[src/rtl/seg_pattern_rx.sv]
// Seven-segment pattern receiver: qualifies a stable segment pattern, decodes it
// back to a hex digit, and flags/counts patterns that are not legal glyphs.
module seg_pattern_rx #(
  parameter int STABLE_CYC = 4,
  parameter int ERR_W      = 8
) (
  input  logic             clk,
  input  logic             rst_n,
  input  logic             sega,
  input  logic             segb,
  input  logic             segc,
  input  logic             segd,
  input  logic             sege,
  input  logic             segf,
  input  logic             segg,
  output logic [3:0]       hex_out,
  output logic             valid,
  output logic             changed,
  output logic             blank,
  output logic             err,
  output logic [ERR_W-1:0] err_cnt,
  output logic             locked
);

  typedef enum logic [1:0] {IDLE, SETTLE, LOCKED} state_t;

  localparam logic [7:0] CNT_MAX = 8'(STABLE_CYC);
  localparam logic [7:0] ACC_TH  = 8'(STABLE_CYC - 1);

  state_t     state, state_nxt;
  logic [6:0] seg_in;
  logic [6:0] seg_q;
  logic [6:0] last_q;
  logic [7:0] cnt;
  logic       same;
  logic       accept;
  logic [4:0] dec;

  // Returns {legal, value}; legal=0 for blank and for any non-glyph pattern.
  function automatic logic [4:0] decode(input logic [6:0] p);
    case (p)
      7'b1111110: decode = 5'h10;
      7'b0110000: decode = 5'h11;
      7'b1101101: decode = 5'h12;
      7'b1111001: decode = 5'h13;
      7'b0110011: decode = 5'h14;
      7'b1011011: decode = 5'h15;
      7'b1011111: decode = 5'h16;
      7'b1110000: decode = 5'h17;
      7'b1111111: decode = 5'h18;
      7'b1111011: decode = 5'h19;
      7'b1110111: decode = 5'h1A;
      7'b0011111: decode = 5'h1B;
      7'b1001110: decode = 5'h1C;
      7'b0111101: decode = 5'h1D;
      7'b1001111: decode = 5'h1E;
      7'b1000111: decode = 5'h1F;
      default:    decode = 5'h00;
    endcase
  endfunction

  assign seg_in = {sega, segb, segc, segd, sege, segf, segg};
  assign same   = (seg_in == seg_q);
  assign dec    = decode(seg_in);
  assign locked = (state == LOCKED);

  // Threshold compare uses >= so a count that advanced during IDLE still accepts.
  always_comb begin
    state_nxt = state;
    accept    = 1'b0;
    case (state)
      IDLE:   state_nxt = SETTLE;
      SETTLE: if (same && cnt >= ACC_TH) begin
        accept    = 1'b1;
        state_nxt = LOCKED;
      end
      LOCKED: if (!same) state_nxt = SETTLE;
      default: state_nxt = IDLE;
    endcase
  end

  // Sample stage: input register and stability counter
  always_ff @(posedge clk or negedge rst_n) begin
    if (!rst_n) begin
      state <= IDLE;
      seg_q <= '0;
      cnt   <= '0;
    end else begin
      state <= state_nxt;
      seg_q <= seg_in;
      if (!same) cnt <= '0;
      else if (cnt != CNT_MAX) cnt <= cnt + 8'd1;
    end
  end

  // Accept stage: decoded outputs and illegal-pattern counter
  always_ff @(posedge clk or negedge rst_n) begin
    if (!rst_n) begin
      hex_out <= '0;
      valid   <= 1'b0;
      changed <= 1'b0;
      blank   <= 1'b0;
      err     <= 1'b0;
      err_cnt <= '0;
      last_q  <= '0;
    end else begin
      valid   <= accept;
      changed <= accept && (seg_in != last_q);
      if (accept) begin
        last_q <= seg_in;
        if (dec[4]) begin
          hex_out <= dec[3:0];
          blank   <= 1'b0;
          err     <= 1'b0;
        end else if (seg_in == 7'b0000000) begin
          blank <= 1'b1;
          err   <= 1'b0;
        end else begin
          blank <= 1'b0;
          err   <= 1'b1;
          if (err_cnt != {ERR_W{1'b1}}) err_cnt <= err_cnt + ERR_W'(1);
        end
      end
    end
  end

endmodule

[config.mk]
export PLATFORM = ihp-sg13g2
export DESIGN_NAME = seg_pattern_rx
export DESIGN_NICKNAME = d
export VERILOG_FILES = /design/src/rtl/seg_pattern_rx.sv
export SDC_FILE = /design/constraint.sdc
export NUM_CORES = 1
export LEC_CHECK = 0
export BUFFER_PORTS_ARGS = -buffer_cell sg13g2_buf_2
export CAP_MARGIN = 20
export CORE_AREA = 35 35 119 130
export CTS_BUF_LIST = sg13g2_buf_8 sg13g2_buf_16
export DETAILED_ROUTE_END_ITERATION = 10
export DIE_AREA = 0 0 154 165
export PLACE_DENSITY = 0.85
export SYNTH_ARGS = -nofsm -noshare
export SYNTH_HDL_FRONTEND = slang
export SYNTH_SLANG_ARGS = --single-unit
[constraint.sdc]
create_clock -name clk -period 1.35 [get_ports clk]
set_input_delay 0.135 -clock clk [delete_from_list [all_inputs] [get_ports clk]]
set_output_delay 0.135 -clock clk [all_outputs]
set_load 0.05 [all_outputs]
After elaboration in Yosys (flattened, before gate mapping)
Index checks and enable logic that the tools add are counted.
{ "word_totals": {"reg_bits": 40, "in_bits": 9, "output_inout_bits": 17, "word_cells": 59} }
{ "classes": {"add_sub_neg": 2, "order_cmp": 1, "eq_ne": 25, "n_mux": 12, "n_bitwise": 2, "n_reduce_logical": 7} }
{ "op_table": {"columns": ["cell", "count"], "rows": [
  ["== test 7 bit, second input constant", 12],
  ["case mux 5 bit (16 select lines)", 1],
  ["== test 7 x 6 -> 1 bit, second input constant", 3],
  ["adder 8 x 1 -> 8 bit, second input constant", 2],
  ["two-way mux 8 bit", 2],
  [">= comparator 8 x 2 -> 1 bit, second input constant", 1],
  ["!= test 8 x 3 -> 1 bit, second input constant", 1],
  ["!= test 8 bit, second input constant", 1],
  ["== test 7 x 5 -> 1 bit, second input constant", 1],
  ["== test 7 bit", 1],
  ["logical NOT 7 bit", 1],
  ["!= test 7 bit", 1],
  ["two-way mux 1 bit", 6],
  ["case mux 2 bit (3 select lines)", 1],
  ["two-way mux 2 bit", 2],
  ["!= test 2 bit, second input constant", 2],
  ["AND reduction 2 bit", 2],
  ["AND reduction 4 bit", 1],
  ["== test 2 x 1 -> 1 bit, second input constant", 1],
  ["== test 2 bit, second input constant", 1],
  ["logical AND 1 bit", 2],
  ["logical NOT 2 bit", 1],
  ["!= test 2 x 1 -> 1 bit, second input constant", 1],
  ["inverter 1 bit", 2]
]} }

Longest topological paths before layout
Gate-level depths: netlist (run 1).
{ "logic_depth": {"word_depth": 5, "mapped_depth": 8, "ltp_nobuf": 6} }

Worst setup path after synthesis (run 1)
No wires, ideal clock.
{ "synth_path": {"path_type": "flip-flop to flip-flop", "from": "register err_cnt[0]", "to": "register err_cnt[1]", "setup_ps": 132, "t_arrival_ps": 1120, "t_required_ps": 1218, "slack_ps": 98, "stages_incl_launch_ff": 7, "path_buffers": 0, "synth_period_minus_slack_ps": 1252, "path_cell_list": "dfrbpq_1 and3_1 and2_1 and2_1 nand4_1 nand4_1 xnor2_1"} }
{ "synth_via": {"elab_chain_len": 2, "elab_cells_between_ends": 3, "cone_classes": "add/sub (1); eq/ne (1); reduce/logical (1)"} }
{ "synth_lines": {"columns": ["element", "line", "rtl"], "rows": [
  ["from (decl)", "21", "output logic [ERR_W-1:0] err_cnt,"],
  ["from (signal assigned)", "121", "if (err_cnt != {ERR_W{1'b1}}) err_cnt <= err_cnt + ERR_W'(1);"],
  ["branches (longest 2 deep; another with adder 8 x 1 -> 8 bit)", null, null]
]} }
Parallel ways; which one is timed is not known.
A chain may end at the register's enable or synchronous reset.

Worst setup path in the final report (run 1)
{ "layout_path": {"from": "register cnt[4]", "to": "register last_q[6]"} }
{ "layout_via": {"elab_chain_len": 4} }
{ "layout_lines": {"columns": ["element", "line", "rtl"], "rows": [
  ["from (decl)", "34", "logic [7:0] cnt;"],
  ["from (signal assigned)", "92", "else if (cnt != CNT_MAX) cnt <= cnt + 8'd1;"],
  [">= comparator 8 x 2 -> 1 bit", "73", "SETTLE: if (same && cnt >= ACC_TH) begin"],
  ["logical AND 1 bit", "73", null],
  ["two-way mux 1 bit", "73", null],
  ["two-way mux 1 bit", "71", "case (state)"],
  ["to (signal assigned)", "110", "last_q <= seg_in;"],
  ["to (decl)", "33", "logic [6:0] last_q;"]
]} }
Every way passes these cells.

==> results by stage, run 1 <==
Run status:
- The flow ran to the end, and the final reports show no timing, DRC or antenna violations.

Setup path:
- For the worst setup path, the data required time is 1390 ps.
- The worst setup path is of the reg -> reg kind.
- The worst setup path is captured at a flip-flop.
- The endpoint of the lowest-slack register-to-register path is last_q[6]$_DFFE_PN0P_.
- The signal on the critical path passes through nor4_2 > nand4_1 > nand4_1 > buf_4 > buf_2 > buf_2 > nand2_1 > o21ai_1.
- Broken down by cell family, the worst path's largest delay share belongs to simple AND/OR/NAND/NOR gates.
- The category of the worst setup path launch point is a flip-flop.
- The critical path's largest stage delay is 180 ps.
- In this run the critical register-to-register path is launched from cnt[4]$_DFFE_PN0P_.
- The worst path arrival time is 1280 ps.
- The total buffers and inverters traversed by the critical path is 3.
- The highest-delay cell along the critical path is dfrbpq_1.
- Measured in cells, the most critical reg-to-reg path has a length of 8.
- The largest fanout of any net on the critical path is 8.
- Across all register-to-register paths, the minimum setup slack is 110 ps.

Drt:
- Across all layers, the routed design uses 1,661 vias.
- For this run, design rule violations remaining after detail routing come to 0.
- The routed design uses 2.90 mm of Metal3 wire.
- The number of detailed-routing iterations run before antenna repair is 4.
- The detailed router finished its first iteration with 87 violations.
- The via density per instance is 5.95.
- Dividing the detail-routed wire length by the instance count gives 23.9 µm.
- The detail route stage leaves a number of antenna-violating nets equal to 0.
- The wire length on Metal2 is 3.69 mm.
- The detailed-routed wire length on Metal4 is 63 µm.
- The wire length reported by the detailed router is 6.66 mm.

Floorplanning:
- The starting utilization of the core area is 51.6%.
- Measured along the y axis, the die boundary spans 165 µm.
- Row generation in the floorplan step produced 24 rows.
- Pin placement for this block handled 26 I/O pins.
- The area of the placeable core is 7580 µm².
- The design received a total of 0 well taps at floorplan.
- From left edge to right edge, the die measures 154 µm.
- The overall die area is 25,400 µm².

Pwr:
- For this design the static power due to leakage is 216 nW.
- After layout, the design draws a total of 2.51 mW.
- In this run the power density over the cells is 555 nW/µm².
- The relative contribution of sequential cells to total power is 63.8%.
- The analysis attributes to net switching a power of 362 µW.
- Cell internal power was estimated by the tool at 2.15 mW.
- In this run switching power makes up 14.4% of total power.
- The relative contribution of combinational cells to total power is 5.5%.
- Across the VDD grid, the largest voltage drop is 4.59 mV.
- Of the total power, the clock network draws 30.7%.

Final layout:
- The number of antenna diodes in the final layout is 0.
- The layout overhead on the synthesized area is 15.7%.
- The share of cells above drive strength 1 is 19.4%.
- The leading cell type in the layout, fill and taps excluded is dfrbpq_1.
- The final-layout fill cell count is 407.
- The post-route cell area is 4530 µm².
- The net count of the finished layout is 290.
- In the layout the commonest cells are 40 x dfrbpq_1, 31 x buf_1, 30 x buf_2.

Global routing:
- The layer carrying the most global-route usage is Metal2.
- The global route total overflow is 0.
- The global-route total usage across every layer is 3.60%.
- The first global-routing pass estimated 10.3 mm of wire.
- Global routing used 9.02% of the available Metal2 tracks.
- The via count of the first global-routing pass was 1,700.
- Global routing used 0% of the available Metal4 tracks.
- Global routing consumed, on the Metal3 layer, 5.78% of the routing resources.
- The maximum number of pins on one net before global-route repair is 9.
- The number of antenna violations at the first check in global routing is 0.

Clock network:
- TritonCTS built the clock tree.
- The total number of clock tree sinks is 40.
- The number of clock buffers inserted by TritonCTS is 9.
- The clock slew seen by the registers of the worst setup and hold paths is 30 ps.
- The number of H-tree levels is 3.
- The clock insertion delay at the later pin of the skew report is 170 ps.
- Counting along the longest clock path gives a buffer depth of 2.
- The clock root buffer is buf_8.
- The number of hold buffers added after cts is 0.

Placement:
- After legalization and detailed placement, the total HPWL measured 5.26 mm.
- The count of port buffers added during placement is 25.
- The total placed instance area is 4290 µm².
- The congestion estimate from routability-driven global placement came to 0.485.

Yosys:
- Counting distinct cell types in the post-synthesis netlist gives 34.
- The synthesized net count is 222.
- The count of yosys warnings during synthesis is 1.
- Sequential elements use 50.1% of the synthesized area.
- In this run, synthesis produced a sequential element count of 40.
- After technology mapping, the gate count stands at 213.
- The mean area per synthesized cell is 18.4 µm².
- The area share of the largest cell type after synthesis is 50.1%.
- The post-synthesis cell type with the largest combined area is dfrbpq_1.
- The post-synthesis instance area is 3910 µm².
- By area the synthesized netlist is led by dfrbpq_1 50%, xor2_1 6.3%, xnor2_1 3.3%.

Timing:
- The number of hold violations in the final report is 0.
- Measured against its own limit, the worst slew margin works out to 90.5%.
- Of the available clock period, the critical path in the final layout requires 91.8%.
- Derived from the worst setup path, the maximum achievable clock frequency is 807 MHz.
- At the pin with the least slew margin, the transition time is 239 ps.
- The number of failing setup endpoints in the final timing report is 0.
- Setup repair after global routing left no endpoint under its margin.
- The final critical delay including setup and external delays is 1240 ps.
- The post-route clock skew is 4.01 ps.
- The number of max-fanout violations in the final report came to 0.
- Setup total negative slack on the finished layout was measured at 0 ps.
- The final-report max-slew violation count was 0.

Worst hold path:
- In this run the most critical hold path is launched from segc.
- The worst hold path class is in -> reg.
- Along the worst hold path, the cell count comes to 1.
- The worst min-delay path endpoint is seg_q[4]$_DFF_PN0_.

Run:
- The max capacitance violation total is 0.
## what timing repair did
| item | 4_1_cts | 5_1_grt |
|---|---|---|
| gates resized for setup | 2 | 2 |
| gates cloned | 0 | 0 |
| pin swaps | 1 | 3 |
| setup endpoints to repair | 4 | 5 |
| setup buffers | 0 | 1 |
## synthesized netlist by cell type (all sizes together)
cell and count:
buf 9, dfrbpq 40, mux2 9, and4 1
xnor2 9, nor2 18, a22oi 5, nand3 9
or2 4, nor4 6, a21o 5, and3 2
nor2b 8, nand4 10, nand3b 1, a21oi 5
xor2 17, nand2b 6, nand2 15, o21ai 12
inv 11, nor3 5, and2 6
## worst reg2reg max path, stage delays in order, from the launching register on
cell      delay (ps)
dfrbpq_1         180
nor4_2           180
nand4_1          180
nand4_1           80
buf_4            130
buf_2            110
buf_2            120
nand2_1           70
o21ai_1           40
## layer usage
metal / part of all wire, % / up-vias
Metal1: - / 898
Metal2: 55 / 745
Metal3: 44 / 18
Metal4: 0.95 / 0
Metal5: 0 / -
## cell type report
| class | count | area [µm²] | area share, % |
|---|---|---|---|
| Multi-Input combinational cell | 153 | 1670 | 37.0 |
| Clock buffer | 9 | 212 | 4.69 |
| Sequential cell | 40 | 1960 | 43.3 |
| Timing Repair Buffer | 66 | 606 | 13.4 |
| Inverter | 11 | 72.6 | 1.60 |
## flip-flops by register name, summed over array words and instances (netlist names)
signal,count
err,1
err_cnt,8
cnt,8
changed,1
last_q,7
state,2
blank,1
seg_q,7
valid,1
hex_out,4
## cells by family after synthesis
kind of cell / count (synthesis) / share of synthesized area, %
compound gates: 27 / 6.95
xor+xnor: 26 / 9.65
buf+inv: 20 / 7.38
flops: 40 / 50.1
mux: 9 / 4.27
simple gates: 91 / 21.7
## power by group through the flow
stage	combinational, mW	clock, mW	sequential (mW)
floorplan	0.0875	0	1.62
global placement	0.132	0	1.61
detailed placement	0.136	0	1.61
CTS	0.138	0.783	1.60
global route	0.149	0.828	1.60
finish	0.138	0.771	1.60
## worst max-delay path by stage
stage               slack [ps]                endpoint  cells after the start                    from
global placement           -20   last_q[6]$_DFFE_PN0P_                      8      cnt[4]$_DFFE_PN0P_
CTS                         70   last_q[6]$_DFFE_PN0P_                      8      cnt[4]$_DFFE_PN0P_
finish                     110   last_q[6]$_DFFE_PN0P_                      8      cnt[4]$_DFFE_PN0P_
detailed placement         -50   last_q[6]$_DFFE_PN0P_                      8      cnt[4]$_DFFE_PN0P_
global route                20  err_cnt[4]$_DFFE_PN0P_                      7      seg_q[3]$_DFF_PN0_
floorplan                  100  err_cnt[1]$_DFFE_PN0P_                      6  err_cnt[0]$_DFFE_PN0P_
## per-stage QoR
stage	hold slack (ps)	setup WS, ps	cells	utilization [%]
global placement	266	-18.7	269	56.6
detailed placement	279	-50.0	269	56.6
global route	87.5	24.3	279	59.7
floorplan	167	98.5	213	-
finish	103	111	279	59.7
CTS	97.3	70.5	278	59.5
Note: power is estimated with default switching activity, not from simulation.
==> inputs of run 2 (changes only) <==
--- a/config.mk
+++ b/config.mk
@@ -5,12 +5,12 @@
 export SDC_FILE = /design/constraint.sdc
 export NUM_CORES = 1
 export LEC_CHECK = 0
-export BUFFER_PORTS_ARGS = -buffer_cell sg13g2_buf_2
 export CAP_MARGIN = 20
-export CORE_AREA = 35 35 119 130
+export CORE_AREA = 35 35 116 127
 export CTS_BUF_LIST = sg13g2_buf_8 sg13g2_buf_16
 export DETAILED_ROUTE_END_ITERATION = 10
-export DIE_AREA = 0 0 154 165
+export DIE_AREA = 0 0 151 162
+export DONT_BUFFER_PORTS = 1
 export PLACE_DENSITY = 0.85
 export SYNTH_ARGS = -nofsm -noshare
 export SYNTH_HDL_FRONTEND = slang
==> run 2 against run 1 <==
- wire length down 3.8%
- die area down 3.7%
- via count decreased by 10%
- non-clock buffer count down 42
- utilization down 0.17 points
- critical path depth down 1
- register-to-register slack worse by 70 ps
- worst setup slack got worse by 69 ps
- sequential share of layout area is 3.6 points higher
- count of clock-buffer cells in the layout did not move
- fmax down 5.3%
==> results by stage, run 2 (synthesized netlist as in run 1, its figures left out) <==
Clock network:
- The number of clock buffers inserted by TritonCTS came to 9 (unchanged).
- The number of H-tree levels is 3 (unchanged).
- The clock slew seen by the registers of the worst setup and hold paths is 30 ps (about the same).
- The buffer levels on the longest clock path is 2 (unchanged).
- The total number of clock tree sinks is 40 (unchanged).
- The clock insertion delay at the later pin of the skew report is 170 ps (about the same).
- The cell sitting at the root of the clock tree is a buf_8.
- TritonCTS built the clock tree.

Global routing:
- The Metal4 demand-to-capacity share in global routing is 0% (unchanged).
- The global route total overflow was 0 (unchanged).
- The via count of the first global-routing pass is 1,545 (-9.1%).
- The global routing stage identified its most utilized layer as Metal2.
- The global-route total usage across every layer is 3.64% (+0.034 points).
- The first-pass GRT wire length is 9.84 mm (-4.8%).
- The maximum number of pins on one net before global-route repair came to 41 (+32).
- The global-route track usage on Metal3 is 5.64% (-0.13 points).
- The global routing usage on Metal2 is 9.24% (+0.22 points).
- The number of antenna violations at the first check in global routing came to 0 (unchanged).

Final layout:
- The share of cells above drive strength 1 is 8.86% (-10 points).
- The register area is 1960 µm² (unchanged).
- The area of combinational cells with multiple inputs was 1670 µm² (unchanged).
- The top cell types in the final layout, fill and taps aside, are 40 x dfrbpq_1, 17 x xor2_1, 17 x nor2_1.
- The number of diodes is 0 (unchanged).
- The post-route cell area is 4170 µm² (-7.7%).
- Compared with the post-synthesis result, the final layout area differs by 6.73%.
- The fraction of the core area covered by cells at the end of the flow is 59.5% (-0.17 points).
- The final-layout fill cell count is 382 (-6.1%).
- The library cell used most frequently in the layout, excluding fill and tap cells, is dfrbpq_1.
- The net count of the finished layout was 248 (-14%).
- The largest registers in the layout are cnt: 8 flops, err_cnt: 8 flops.

Pwr:
- The clock network fraction of total power came to 31.9% (+1.2 points).
- The relative contribution of combinational cells to total power was 3.1% (-2.4 points).
- The switching power as a share of total power is 13.4% (-0.99 points).
- The relative contribution of sequential cells to total power was 65.1% (+1.3 points).
- The power per unit of standard cell area came to 590 nW/µm² (+6.4%).
- The leakage power total was 197 nW (-8.9%).
- The net switching power of the design came to 331 µW (-8.6%).
- The internal power summed over all cells is 2.13 mW (-0.74%).
- The maximum vdd ir drop is 7.22 mV (+57%).

Timing:
- The post-route clock skew is 2.97 ps (-1.04 ps).
- The headroom to the max-slew limit was 88.5% (-2.0 points).
- The transition time of the tightest slew-check pin came to 289 ps (+49.9 ps).
- The number of hold violations in the final report came to 0 (unchanged).
- The peak clock frequency supported by timing was 764 MHz (-5.3%).
- The least setup slack across all paths after layout came to 41.6 ps (-69.2 ps).
- The number of failing setup endpoints in the final timing report was 0 (unchanged).
- The final critical delay including setup and external delays is 1310 ps (+69.2 ps).
- The final-report max-slew violation count is 0 (unchanged).
- The setup TNS after final layout is 0 ps (unchanged).
- Setup repair after global routing could not meet its margin everywhere.
- The number of max-fanout violations in the final report was 0 (unchanged).
- The ratio of final minimum period to clock period is 96.9% (+5.1 points).

Drt:
- The residual antenna-violating net count after detailed routing is 0 (unchanged).
- The Metal3 wire length was 2.74 mm (-5.6%).
- The detailed-routed wire length on Metal4 is 41 µm (-35%).
- The DRC marker count from the first detailed-route iteration came to 76 (-13%).
- The post-detailed-route DRC marker count is 0 (unchanged).
- The wire length on Metal2 came to 3.63 mm (-1.8%).
- The number of detailed-routing iterations run before antenna repair is 4 (unchanged).
- The via count is 1,490 (-10%).
- The average wire per cell in the routed design is 27.0 µm (+13%).
- The via density per instance is 6.29 (+5.6%).
- The wire length reported by the detailed router is 6.40 mm (-3.8%).

Setup path:
- The family of cells with the greatest summed delay on the critical path is simple AND/OR/NAND/NOR gates.
- The critical path launch point is seg_q[0]$_DFF_PN0_.
- STA classifies the critical path startpoint as a flip-flop.
- The worst path arrival time was 1350 ps (+70 ps).
- The worst setup path is of the reg -> reg kind.
- STA classifies the critical path endpoint as a flip-flop.
- The most common cell type on the critical path is nand4_1.
- The total buffers and inverters traversed by the critical path is 1 (-2).
- The critical path's largest stage delay is 210 ps (+30 ps).
- The largest fanout of any net on the critical path came to 6 (-2).
- The source of the worst register-to-register timing path is seg_q[0]$_DFF_PN0_.
- The data required time at the worst endpoint is 1390 ps (about the same).
- The signal on the critical path passes through xor2_1 > nor4_2 > nand4_1 > buf_8 > nor2_2 > nand4_1 > xnor2_1.
- The largest individual stage delay along the critical path comes from the cell nand4_1.

Worst hold path:
- The worst hold path class is in -> async.

Floorplanning:
- The horizontal extent of the die is 151 µm (-1.9%).
- The number of top-level design ports came to 26 (unchanged).
- The inserted tap cell count is 0 (unchanged).
- The chip height came to 162 µm (-1.8%).
- The overall die area is 24,500 µm² (-3.7%).
- The number of placement rows is 23 (-4.2%).
- The area of the placeable core is 7010 µm² (-7.5%).
- The starting utilization of the core area came to 55.8% (+4.2 points).

Run:
- The max capacitance violation total is 0 (unchanged).

Placement:
- The count of port buffers added during placement came to 0 (-100%).
- The total placed instance area is 3820 µm² (-11%).
- The final HPWL from detailed placement came to 4.60 mm (-12%).
- The placer congestion estimate is 0.489 (+1.0%).
- The setup slack at placement came to 22.8 ps (+72.8 ps).

Run status:
- The flow ran to the end, and the final reports show no timing, DRC or antenna violations.
run 2: changes by cell type in the layout (fill, tap and decap cells not counted):
cell,previous run,this run
buf_8,13,10
dlygate4sd3_1,0,7
buf_4,1,0
buf_2,30,1
buf_1,31,15
run 2: final timing paths:
kind / endpoint / slack [ps] / cells after the start
hold / removal: seg_q[3]$_DFF_PN0_ / 70 / 0
setup reg to reg: err_cnt[1]$_DFFE_PN0P_ / 40 / 7
max in group asynchronous: err_cnt[1]$_DFFE_PN0P_ / 1250 / 0
hold reg to reg: state[0]$_DFFE_PN0P_ / 290 / 1
min in group clk: last_q[5]$_DFFE_PN0P_ / 100 / 1
setup / recovery: err_cnt[1]$_DFFE_PN0P_ / 40 / 7
run 2: area by class of cell:
| class | instances | share of cell area, % |
|---|---|---|
| repair buffers | 24 | 6.13 |
| inverters | 11 | 1.74 |
| clock buffers | 9 | 5.08 |
| multi-input cells | 153 | 40.1 |
| flip-flops and latches | 40 | 46.9 |
run 2: per-layer routing:
metal	part of all wire, %	up-vias
Metal3	43	12
Metal2	57	667
Metal5	0	-
Metal1	-	811
Metal4	0.64	0
run 2: worst register-to-register path: stages (launching register included):
cell	delay [ps]
dfrbpq_1	170
xor2_1	100
nor4_2	160
nand4_1	210
buf_8	140
nor2_2	110
nand4_1	160
xnor2_1	120
run 2: repair_timing:
action,4_1_cts,5_1_grt
endpoints found under the setup margin,0,17
hold endpoints to repair,7,0
setup buffers,0,3
hold buffers,7,0
resized for setup,0,1
run 2: metrics by stage:
step / cells / total power, mW / hold slack, ps
2_1_floorplan: 213 / 1.70 / 167
3_3_place_gp: 218 / 1.67 / 174
3_5_place_dp: 218 / 1.68 / 173
4_1_cts: 234 / 2.48 / 79.2
5_1_grt: 237 / 2.52 / 82.3
6_report: 237 / 2.46 / 66.5
run 2: power by group through the flow:
stage | clock, mW | sequential [mW] | combinational, mW
final | 0.785 | 1.60 | 0.0756
after CTS | 0.803 | 1.60 | 0.0749
after floorplan | 0 | 1.62 | 0.0875
after global routing | 0.836 | 1.60 | 0.0822
after global placement | 0 | 1.61 | 0.0598
after detailed placement | 0 | 1.62 | 0.0619
==> inputs of run 3 (changes only) <==
==> config.mk (replaced) <==
export PLATFORM = ihp-sg13g2
export DESIGN_NAME = seg_pattern_rx
export DESIGN_NICKNAME = d
export VERILOG_FILES = /design/src/rtl/seg_pattern_rx.sv
export SDC_FILE = /design/constraint.sdc
export NUM_CORES = 1
export LEC_CHECK = 0
export BUFFER_PORTS_ARGS = -buffer_cell sg13g2_buf_2
export CAP_MARGIN = 20
export CORE_AREA = 35 35 116 135
export CTS_BUF_LIST = sg13g2_buf_8 sg13g2_buf_16
export CTS_CLUSTER_SIZE = 8
export DETAILED_ROUTE_END_ITERATION = 10
export DIE_AREA = 0 0 151 170
export PLACE_DENSITY = 0.84
export SYNTH_ARGS = -nofsm -noshare
export SYNTH_HDL_FRONTEND = slang
export SYNTH_SLANG_ARGS = --single-unit
==> run 3 against run 2 <==
- wire length up 1.1%
- via count up 9.6%
- flip-flop and latch count unchanged
- sequential share of layout area down 2.9 points
- power up 1.6%
- critical endpoint is now last_q[6]$_DFFE_PN0P_
- worst hold slack better by 21 ps
- critical path type unchanged
- count of clock-buffer cells in the layout unchanged
- design area up 6.6%
==> results by stage, run 3 (synthesized netlist as in run 1, its figures left out) <==
Run status:
- The run finished with clean final reports.

Clock network:
- The total number of clock tree sinks is 40 (unchanged).
- The number of clock buffers inserted by TritonCTS was 9 (unchanged).
- The clock insertion delay at the later pin of the skew report is 170 ps (about the same).
- TritonCTS built the clock tree.
- The buffer levels on the longest clock path is 2 (unchanged).
- The clock slew seen by the registers of the worst setup and hold paths came to 30 ps (about the same).
- The number of H-tree levels is 3 (unchanged).
- The clock root buffer is buf_8.

Timing:
- The final critical delay including setup and external delays was 1270 ps (-35.3 ps).
- The ratio of final minimum period to clock period is 94.3% (-2.6 points).
- The headroom to the max-slew limit is 90.1% (+1.6 points).
- Setup repair after global routing left no endpoint under its margin.
- The number of hold violations in the final report is 0 (unchanged).
- The number of max-fanout violations in the final report is 0 (unchanged).
- The post-route clock skew is 2.36 ps (-0.605 ps).
- The final-report max-slew violation count is 0 (unchanged).
- The peak clock frequency supported by timing is 785 MHz (+2.8%).
- The number of failing setup endpoints in the final timing report is 0 (unchanged).
- The transition time of the tightest slew-check pin was 249 ps (-39.9 ps).

Pwr:
- The relative contribution of sequential cells to total power came to 64.0% (-1.1 points).
- The internal power summed over all cells is 2.14 mW (+0.42%).
- The relative contribution of combinational cells to total power is 5.1% (+2.0 points).
- The switching power as a share of total power came to 14.4% (+0.99 points).
- The maximum vdd ir drop is 3.11 mV (-57%).
- The clock network fraction of total power is 30.9% (-1.0 points).
- The power per unit of standard cell area is 562 nW/µm² (-4.7%).
- The leakage power total is 224 nW (+14%).
- The net switching power of the design is 361 µW (+9.1%).

Floorplanning:
- The number of placement rows is 25 (+8.7%).
- The horizontal extent of the die is 151 µm (unchanged).
- The number of top-level design ports is 26 (unchanged).
- The area of the placeable core was 7620 µm² (+8.7%).
- The chip height was 170 µm (+4.9%).
- The inserted tap cell count is 0 (unchanged).
- The overall die area is 25,700 µm² (+4.9%).
- The starting utilization of the core area is 51.3% (-4.5 points).

Final layout:
- The layout overhead on the synthesized area is 13.8%.
- The post-route cell area came to 4450 µm² (+6.6%).
- The largest registers in the layout are cnt: 8 flops, err_cnt: 8 flops.
- The leading cell type in the layout, fill and taps excluded is dfrbpq_1.
- The final-layout fill cell count was 404 (+5.8%).
- The net count of the finished layout is 286 (+15%).
- The share of cells above drive strength 1 is 19.6% (+11 points).
- The number of diodes is 0 (unchanged).
- The fraction of the core area covered by cells at the end of the flow is 58.4% (-1.1 points).
- The library cells used most frequently in the layout, excluding fill and tap cells, are 40 x dfrbpq_1, 33 x buf_2, 27 x buf_1.

Setup path:
- The endpoint of the lowest-slack register-to-register path is last_q[6]$_DFFE_PN0P_.
- The critical path's largest stage delay is 190 ps (-20 ps).
- Traced cell by cell, the critical path runs through nor4_2 > nand4_1 > nand4_1 > buf_2 > buf_4 > buf_2 > nand2_1 > o21ai_1.
- By startpoint and endpoint, the worst setup path is classified as reg -> reg.
- The source of the worst register-to-register timing path is cnt[4]$_DFFE_PN0P_.
- The highest-delay cell along the critical path is nand4_1.
- The worst setup path is launched from a flip-flop.
- The data required time at the worst endpoint is 1390 ps (about the same).
- STA classifies the critical path endpoint as a flip-flop.
- The worst path arrival time was 1320 ps (-30 ps).
- The number of cell instances on the worst register-to-register path is 8 (+1).
- The setup slack of the worst register-to-register path is 80 ps (+40 ps).
- The largest fanout of any net on the critical path is 8 (+2).

Placement:
- The total placed instance area is 4220 µm² (+11%).
- The count of port buffers added during placement is 25 (+25).
- The placer congestion estimate is 0.494 (+0.88%).
- The final HPWL from detailed placement is 5.27 mm (+14%).

Drt:
- The average wire per cell in the routed design is 23.5 µm (-13%).
- Routed signal wires occupy layers up through Metal5.
- The wire length on Metal2 is 3.66 mm (+0.88%).
- The detailed-routed wire length on Metal4 is 116 µm (+180%).
- The DRC marker count from the first detailed-route iteration came to 80 (+5.3%).
- The via density per instance is 5.94 (-5.5%).
- The number of detailed-routing iterations run before antenna repair is 4 (unchanged).
- The residual antenna-violating net count after detailed routing was 0 (unchanged).
- The wire length reported by the detailed router is 6.47 mm (+1.1%).
- The via count is 1,633 (+9.6%).
- The post-detailed-route DRC marker count is 0 (unchanged).
- The Metal3 wire length is 2.67 mm (-2.5%).

Global routing:
- The global route total overflow is 0 (unchanged).
- The global-route total usage across every layer is 3.59% (-0.054 points).
- The first-pass GRT wire length came to 10.1 mm (+2.8%).
- The number of antenna violations at the first check in global routing was 0 (unchanged).
- The maximum number of pins on one net before global-route repair is 9 (-78%).
- The via count of the first global-routing pass is 1,676 (+8.5%).

Worst hold path:
- The worst hold path class is in -> reg.
- The worst hold path terminates at seg_q[5]$_DFF_PN0_.
- The startpoint of the most critical hold path is segb.
- Counting instances, the worst hold path has a depth of 1.

Run:
- The max capacitance violation total was 0 (unchanged).
[run 3: changes by cell type in the layout (fill, tap and decap cells not counted)]
cell,before,now
buf_4,0,1
buf_2,1,33
buf_1,15,27
dlygate4sd3_1,7,0
[run 3: routing by layer]
layer,up-vias,GRT usage (%)
Metal4,4,0
Metal1,889,-
Metal3,40,5.32
Metal5,-,0
Metal2,700,9.41
[run 3: power by group through the flow]
stage | Combinational [mW] | Clock, mW | Sequential, mW
2_1_floorplan | 0.0875 | 0 | 1.62
3_3_place_gp | 0.123 | 0 | 1.61
3_5_place_dp | 0.127 | 0 | 1.61
4_1_cts | 0.127 | 0.791 | 1.60
5_1_grt | 0.139 | 0.834 | 1.60
6_report | 0.127 | 0.773 | 1.60
[run 3: worst max-delay path: cells and delay by family (launching register included)]
family	cells	cell delay [ps]
and+or+nand+nor	4	520
AOI/OAI and AO/OA	1	40
buffers and inverters	3	400
DFF	1	180
[run 3: timing repair]
item                       in CTS  in global routing
resized for setup               0                  2
setup endpoints to repair       2                  5
pin swaps                       1                  1
hold buffers                    0                  0
setup buffers                   0                  0
[run 3: how the worst max path moves through the flow]
stage                      startpoint                     end  slack (ps)
2_1_floorplan  err_cnt[0]$_DFFE_PN0P_  err_cnt[1]$_DFFE_PN0P_         100
3_3_place_gp                     sega  err_cnt[1]$_DFFE_PN0P_          20
3_5_place_dp                     sega  err_cnt[1]$_DFFE_PN0P_         -40
4_1_cts            cnt[4]$_DFFE_PN0P_   last_q[6]$_DFFE_PN0P_          10
5_1_grt            cnt[4]$_DFFE_PN0P_   last_q[4]$_DFFE_PN0P_          10
6_report           cnt[4]$_DFFE_PN0P_   last_q[6]$_DFFE_PN0P_          80
[run 3: area by class of cell]
class	count	area, µm²	area share [%]
Inverter	11	72.6	1.63
Timing Repair Buffer	62	533	12.0
Multi-Input combinational cell	153	1670	37.6
Sequential cell	40	1960	44.0
Clock buffer	9	212	4.77
[run 3: metrics by stage]
stage | setup slack (ps) | cells | TNS (ps) | total power, mW | hold slack [ps]
2_1_floorplan | 98.5 | 213 | 0 | 1.70 | 167
3_3_place_gp | 19.6 | 266 | 0 | 1.74 | 262
3_5_place_dp | -35.8 | 266 | -78.3 | 1.74 | 265
4_1_cts | 14.0 | 275 | 0 | 2.52 | 80.2
5_1_grt | 10.4 | 275 | 0 | 2.57 | 75.0
6_report | 76.9 | 275 | 0 | 2.50 | 87.9
